### config.mk
export PLATFORM = ihp-sg13g2
export DESIGN_NAME = dmem_responder
export DESIGN_NICKNAME = d
export VERILOG_FILES = /design/src/rtl/dmem_pkg.sv /design/src/rtl/dmem_array.sv /design/src/rtl/dmem_responder.sv
export SDC_FILE = /design/constraint.sdc
export NUM_CORES = 2
export LEC_CHECK = 0
export BUFFER_PORTS_ARGS = -buffer_cell sg13g2_buf_2
export CELL_PAD_IN_SITES_DETAIL_PLACEMENT = 0
export CELL_PAD_IN_SITES_GLOBAL_PLACEMENT = 1
export CORE_MARGIN = 25
export CORE_UTILIZATION = 60
export DETAILED_ROUTE_END_ITERATION = 10
export GPL_ROUTABILITY_DRIVEN = 1
export PLACE_DENSITY_LB_ADDON = 0.1
export SYNTH_ARGS = -nofsm -noshare
export SYNTH_HDL_FRONTEND = slang
export SYNTH_HIERARCHICAL = 1
export SYNTH_SLANG_ARGS = --single-unit
### constraint.sdc
create_clock -name clk -period 2.75 [get_ports clk]
set_input_delay 0.1375 -clock clk [delete_from_list [all_inputs] [get_ports clk]]
set_output_delay 0.1375 -clock clk [all_outputs]
set_load 0.01 [all_outputs]
### src/rtl/dmem_pkg.sv
// Shared types and constants for the slow data-memory responder.
package dmem_pkg;

    typedef enum logic [1:0] {
        IDLE = 2'd0,
        WAIT = 2'd1,
        RESP = 2'd2
    } state_t;

    localparam int DEF_ADDR_W  = 8;
    localparam int DEF_DATA_W  = 8;
    localparam int DEF_LATENCY = 2;
    localparam int MAX_LATENCY = 16;

    // Wide enough to hold LATENCY-2 for every legal latency, with headroom.
    localparam int CNT_W = 5;

    function automatic bit latency_ok(input int lat);
        return (lat >= 1) && (lat <= MAX_LATENCY);
    endfunction

endpackage

### src/rtl/dmem_array.sv
// Storage for the responder: synchronous write, combinational read, zero at time zero.
module dmem_array #(
    parameter int ADDR_W = 8,
    parameter int DATA_W = 8,
    parameter int DEPTH  = 256
) (
    input  logic              clk,
    input  logic              we,
    input  logic [ADDR_W-1:0] addr,
    input  logic [DATA_W-1:0] wdata,
    output logic [DATA_W-1:0] rdata
);

    // Contents survive reset on purpose; only power-up zeroes them.
    logic [DATA_W-1:0] mem [DEPTH] = '{default: '0};

    always_ff @(posedge clk) begin
        if (we) begin
            mem[addr] <= wdata;
        end
    end

    assign rdata = mem[addr];

endmodule

### src/rtl/dmem_responder.sv
// Multi-cycle, back-pressurable data-memory responder for the memory stage.
// Define DMEM_B2B_EN to accept a new request in the same cycle as the response handshake.
module dmem_responder
    import dmem_pkg::*;
#(
    parameter int ADDR_W  = DEF_ADDR_W,
    parameter int DATA_W  = DEF_DATA_W,
    parameter int DEPTH   = 256,
    parameter int LATENCY = DEF_LATENCY
) (
    input  logic              clk,
    input  logic              reset,
    input  logic              req_valid,
    output logic              req_ready,
    input  logic              req_write,
    input  logic [ADDR_W-1:0] req_addr,
    input  logic [DATA_W-1:0] req_wdata,
    output logic              rsp_valid,
    input  logic              rsp_ready,
    output logic              rsp_write,
    output logic [DATA_W-1:0] rsp_rdata
);

    if (!latency_ok(LATENCY) || DEPTH != (2 ** ADDR_W)) begin : g_bad_param
        $error("dmem_responder: illegal LATENCY or DEPTH/ADDR_W combination");
    end

    localparam logic [CNT_W-1:0] CNT_INIT = (LATENCY > 1) ? CNT_W'(LATENCY - 2) : '0;

    state_t            state_reg;
    logic [CNT_W-1:0]  cnt_reg;
    logic              write_reg;
    logic [ADDR_W-1:0] addr_reg;
    logic [DATA_W-1:0] wdata_reg;

    logic              accept;
    logic              access_direct;
    logic              access_wait;
    logic              acc_write;
    logic [ADDR_W-1:0] acc_addr;
    logic [DATA_W-1:0] acc_wdata;
    logic [DATA_W-1:0] mem_rdata;
    logic [DATA_W-1:0] resp_data;

`ifdef DMEM_B2B_EN
    assign req_ready = (state_reg == IDLE) || ((state_reg == RESP) && rsp_ready);
`else
    assign req_ready = (state_reg == IDLE);
`endif

    assign accept        = req_valid && req_ready;
    // With a single-cycle latency the access happens on the handshake edge itself,
    // so the array must see the live request rather than the latched copy.
    assign access_direct = (LATENCY == 1) && accept;
    assign access_wait   = (state_reg == WAIT) && (cnt_reg == '0);

    assign acc_write = access_direct ? req_write : write_reg;
    assign acc_addr  = access_direct ? req_addr  : addr_reg;
    assign acc_wdata = access_direct ? req_wdata : wdata_reg;
    assign resp_data = acc_write ? acc_wdata : mem_rdata;

    dmem_array #(
        .ADDR_W (ADDR_W),
        .DATA_W (DATA_W),
        .DEPTH  (DEPTH)
    ) u_array (
        .clk   (clk),
        .we    ((access_direct || access_wait) && acc_write),
        .addr  (acc_addr),
        .wdata (acc_wdata),
        .rdata (mem_rdata)
    );

    always_ff @(posedge clk or posedge reset) begin
        if (reset) begin
            state_reg <= IDLE;
            cnt_reg   <= '0;
            write_reg <= 1'b0;
            addr_reg  <= '0;
            wdata_reg <= '0;
            rsp_valid <= 1'b0;
            rsp_write <= 1'b0;
            rsp_rdata <= '0;
        end else begin
            case (state_reg)
                IDLE: ;
                WAIT: begin
                    if (cnt_reg != '0) begin
                        cnt_reg <= cnt_reg - 1'b1;
                    end else begin
                        rsp_valid <= 1'b1;
                        rsp_write <= acc_write;
                        rsp_rdata <= resp_data;
                        state_reg <= RESP;
                    end
                end
                RESP: begin
                    if (rsp_ready) begin
                        rsp_valid <= 1'b0;
                        state_reg <= IDLE;
                    end
                end
                default: state_reg <= IDLE;
            endcase

            // A new request overrides the RESP->IDLE step when back-to-back is enabled.
            if (accept) begin
                write_reg <= req_write;
                addr_reg  <= req_addr;
                wdata_reg <= req_wdata;
                if (LATENCY == 1) begin
                    rsp_valid <= 1'b1;
                    rsp_write <= req_write;
                    rsp_rdata <= resp_data;
                    state_reg <= RESP;
                end else begin
                    cnt_reg   <= CNT_INIT;
                    state_reg <= WAIT;
                end
            end
        end
    end

endmodule

# Word-level counts from Yosys, hierarchy flattened
# Memories as Yosys holds them, arrays and structs flattened. A register that Yosys moved wholly into a read port is not among the register bits.
# Index checks and enable logic that the tools add are counted.
# op_classes
n_addsub,1
eq_ne,7
n_mux,12
bitwise,1
n_reduce_logical,13
# ops
operator,n
$mux W5,3
$mux W2,3
$ne A3 B3 Y1 const B,2
$pmux W2 S3,1
$reduce_and A3 Y1,2
$reduce_bool A2 Y1,3
$logic_not A5 Y1,1
$reduce_bool A5 Y1,1
$sub A5 B1 Y5 const B,1
$mux W1,4
$ne A2 B2 Y1 const B,2
$reduce_and A2 Y1,2
$logic_and A1 B1 Y1,3
$eq A2 B1 Y1 const B,1
$eq A2 B2 Y1 const B,1
$logic_not A2 Y1,1
$ne A2 B1 Y1 const B,1
$pmux W1 S2,1
$not A1 Y1,1
# word_totals
ff_bits,26
ram_bits,2048
in_bits,21
out_inout_bits,11
wordCells,42
mem_count,1
# memory_table
name,depth,width,rd,rd_clocked_by_memory_dff,write_ports,line,rtl
u_array.mem,256,8,1,1,1,dmem_array.sv:15,logic [DATA_W-1:0] mem [DEPTH] = '{default: '0};

# Logic depth before layout (Yosys ltp)
# logic_depth
ltp_word,5
mapped_depth,15

# Modules after synthesis
# The synthesis kept the hierarchy.
# modules_own_cells
mod,instances,cells_per_inst,area_each_um2,seq_area_each_um2
dmem_array,1,5972,177159.3,100329.1
dmem_responder,1,109,2661.7,1665.6

# Worst setup path before layout
# OpenSTA, ideal clock, no wires.
# synth_timing
path_type,register to register
from,register cnt_reg[0]
to,memory u_array.mem[10][0]
arrival_ns,1.532
required_ns,2.628
setup_slack_ns,1.096
path_stages_with_launch,16
n_path_buf,5
path_cell_list,dfrbpq_1 nor2_2 nor2b_2 nand2b_2 buf_8 nor2_1 inv_1 nor2_1 and2_1 buf_4 nand2_2 buf_4 buf_8 nor2_1 buf_8 mux2_1
# synth_via
elab_chain_cells,5
# synth_rtl
item,line,rtl
from (decl),dmem_responder.sv:31,logic [CNT_W-1:0] cnt_reg;
from (signal assigned),dmem_responder.sv:89,cnt_reg <= cnt_reg - 1'b1;
$logic_not A5 Y1,dmem_responder.sv:55,assign access_wait = (state_reg == WAIT) && (cnt_reg == '0);
$logic_and A1 B1 Y1,dmem_responder.sv:55,
$logic_and A1 B1 Y1,dmem_responder.sv:68,".we ((access_direct || access_wait) && acc_write),"
$mux W1,dmem_array.sv:18,if (we) begin
$mux W1 (not written as such),dmem_array.sv:19,mem[addr] <= wdata;
to (decl),dmem_array.sv:15,
# Every way passes these cells.

==> summary.md <==
| Metric | Value |
|---|---|
| Outcome | finished with violations |
| Violated checks | fanout limit |
| Final hold viol count | 0 |
| Die area | 357000 um2 |
| Most common library cells after synthesis | mux2_1 (2111), dfrbpq_1 (2082), mux4_1 (619) |
| CP Class | flop to flop |
| Die Y | 597 um |
| Actual slew at the worst max-slew pin | 735 ps |
| Crit Reg-Reg Startpoint | addr_reg[1] |
| Worst EP arrival | 2960 ps |
| Seq/Total Area, Yosys | 0.567 |
| Fraction of layout instances using a drive strength above 1 | 0.0882 |
| Worst path cell trace | buf_2 -> buf_2 -> buf_1 -> mux4_1 -> mux2_1 -> nand3_1 -> nand4_1 -> a221oi_1 -> nand4_1 -> mux2_1 -> mux2_2 |
| Die W | 597 um |
| Largest net degree at the start of global routing | 17 |
| WL per Instance | 41.5 um |
| Max_cap viols | 0 |
| Hold slack | 209 ps |
| Total wire length | 360 mm |
| Vias in the first global route | 60100 |
| Initial antenna violation count | 4 |
| Clock sink total | 2082 |
| CP delay by family, top | multiplexers |
| Leakage | 7140 nW |
| Main synth FF type | dfrbpq_1 |
| Buf+Inv Stages, Crit Path | 3 |
| Final slew viol count | 0 |
| P&R area growth vs syn | 15.7% |
| Grt total ovfl | 0 |
| CTS Buf Count | 342 |
| Hold endpoint | state_reg[1] |
| Slew headroom | 0.707 |
| Largest Register | u_array/mem |
| Tightest Hold Check Type | input pin to flop |
| Pre-CTS setup slack | 115 ps |
| Worst hold start | rsp_ready |
| Rows | 144 |
| Drt pass-1 iters | 9 |
| Crit-path max FO | 8 |
| Critical R2R Capture | rsp_rdata[2] |
| I/O Buffers | 31 |
| CTS clock-pin slew for the worst setup and hold paths | 30 ps |
| Post-CTS Setup Bufs | 0 |
| DRC | 0 |
| Maximum vdd drop | 0.0488 V |
| Critical Path RT | 3070 ps |
| Synth area leaders | dfrbpq_1 (57%), mux2_1 (21%), mux4_1 (13%) |
| Element type at the critical path end | flop |
| TritonCTS clock tree | done |
| Core area | 298000 um2 |
| Worst-case clock buffer depth | 4 |
| Via count | 55200 |
| Unrepaired setup endpoints after global routing | false |
| I/O pins | 32 |
| Mapped Avg Cell Area | 29.6 um2 |
| Cells after synthesis | 6081 |
| Hold Path Depth | 3 |
| Vias/cell | 6.36 |
| Routed Antenna Nets | 0 |
| H-tree depth | 6 |
| Max-fanout violation count | 1 |
| Power per cell area | 475 nW/um2 |
| Syn Std Cell Area | 180000 um2 |
| Clock latency on the worst-skew pair | 450 ps |
| Clock skew | 16.8 ps |
| Initial drt markers | 2901 |
| Total track usage | 0.128 |
| Slowest stage delay, CP | 360 ps |
| Layout Utilization | 0.699 |
| Cell taking the most area after synthesis | dfrbpq_1 |
| FF-to-FF path depth | 11 |
| Unique masters post-synth | 39 |
| DP HPWL | 269 mm |
| Most frequent cell after synthesis | mux2_1 |
| Tapcells | 0 |
| Crit share post-route | 0.958 |
| First-pass GRT wire length | 516 mm |
| Max reg flops | 2048 |
| Starting density of the core | 0.604 |
| Final Critical Period | 2630 ps |
| Max Fclk | 0.380 GHz |
| Setup TNS Final | 0 ps |
| Flops & latches, synth | 2082 |
| Setup violations, final | 0 |
| Placer Congestion | 0.503 |
| CTS Root Buffer Type | buf_16 |
| Total Nets Final | 8683 |
| Final worst setup slack | 116 ps |
| CP Launch Type | flop |
| YS warnings | 4 |
| Reg2Reg Setup Slack | 120 ps |
| CP max-delay cell | dfrbpq_1 |
| Synth top area share | 0.567 |
[area by class of cell]
cell class / count / area [um2]
clock buffers: 358 / 16200
flip-flops and latches: 2082 / 102000
tie cells: 2048 / 14900
inverters: 11 / 78.0
diodes: 1 / 5.44
multi-input cells: 3240 / 66700
fillers: 11800 / 89600
repair buffers: 937 / 8140
[worst max-delay path by stage]
stage                                    end  cells past startpoint  slack [ps]        start
after floorplan           u_array/mem[10][0]                     15        1100   cnt_reg[0]
after global placement          rsp_rdata[2]                     10          50  addr_reg[1]
after detailed placement        rsp_rdata[2]                     10         120  addr_reg[1]
after CTS                       rsp_rdata[2]                     10         110  addr_reg[1]
after global routing            rsp_rdata[4]                     12           5  addr_reg[1]
final                           rsp_rdata[2]                     11         120  addr_reg[1]
[timing repair]
item / 4_1_cts / 5_1_grt
endpoints found under the hold margin: 22 / 0
setup endpoints to repair: 0 / 2
hold buffers: 19 / 0
resized for setup: 0 / 2
[through the flow]
step	power (mW)	area [um2]	instances
after global routing	101	208000	8676
after CTS	98.6	208000	8676
after global placement	70.3	191000	8299
after floorplan	65.4	195000	8128
after detailed placement	70.5	191000	8299
final	98.7	208000	8677
[worst reg2reg max path, delay by kind of cell (launching register included)]
kind                   cells  stage delay [ps]
and+or+nand+nor            3              570
muxes                      4              680
buffers and inverters      3              680
DFF                        1              360
AOI/OAI and AO/OA          1              220
[cell families after synthesis]
kind of cell           Yosys count  share of synthesized area
DFF                           2082                      0.567
and+or+nand+nor                419                     0.0213
buffers and inverters          758                     0.0618
other                            1                  0.0000404
muxes                         2732                      0.344
AOI/OAI and AO/OA               89                    0.00523
[metal layers]
layer   routed length, um  global-route usage  vias to the layer above
Metal5               1540             0.00140                        -
Metal4               9850             0.00535                       70
Metal3             165000               0.214                      991
Metal2             184000               0.298                    26300
Metal1                  -                   -                    27900
[report_power, final]
part	total [mW]	internal, mW	switching, mW
clock	28.3	18.9	9.34
combinational	23.9	13.3	10.6
sequential	46.5	45.2	1.37
total	98.7	77.4	21.3
[placed cells by master, fill, tap and decap left out, types with 4 or more instances in the layout]
master,Yosys,layout
or2_1,4,4
dlygate4sd3_1,0,19
o21ai_1,14,14
a21oi_1,9,9
nand2_2,41,41
mux4_1,619,619
nor4_1,8,8
a221oi_1,4,4
inv_1,5,5
buf_2,56,177
nor3_1,4,4
nand4_1,15,15
buf_4,274,43
nor2_2,99,99
mux2_1,2111,2111
nand3_1,11,11
inv_2,4,4
dfrbpq_1,2082,2082
buf_16,33,360
nand2_1,67,67
and2_1,19,19
nand2b_1,8,8
nor2_1,121,121
tiehi,1,2048
nor2b_1,7,7
buf_1,245,668
a22oi_1,61,61
buf_8,139,28
(Power assumes the default switching activity.)
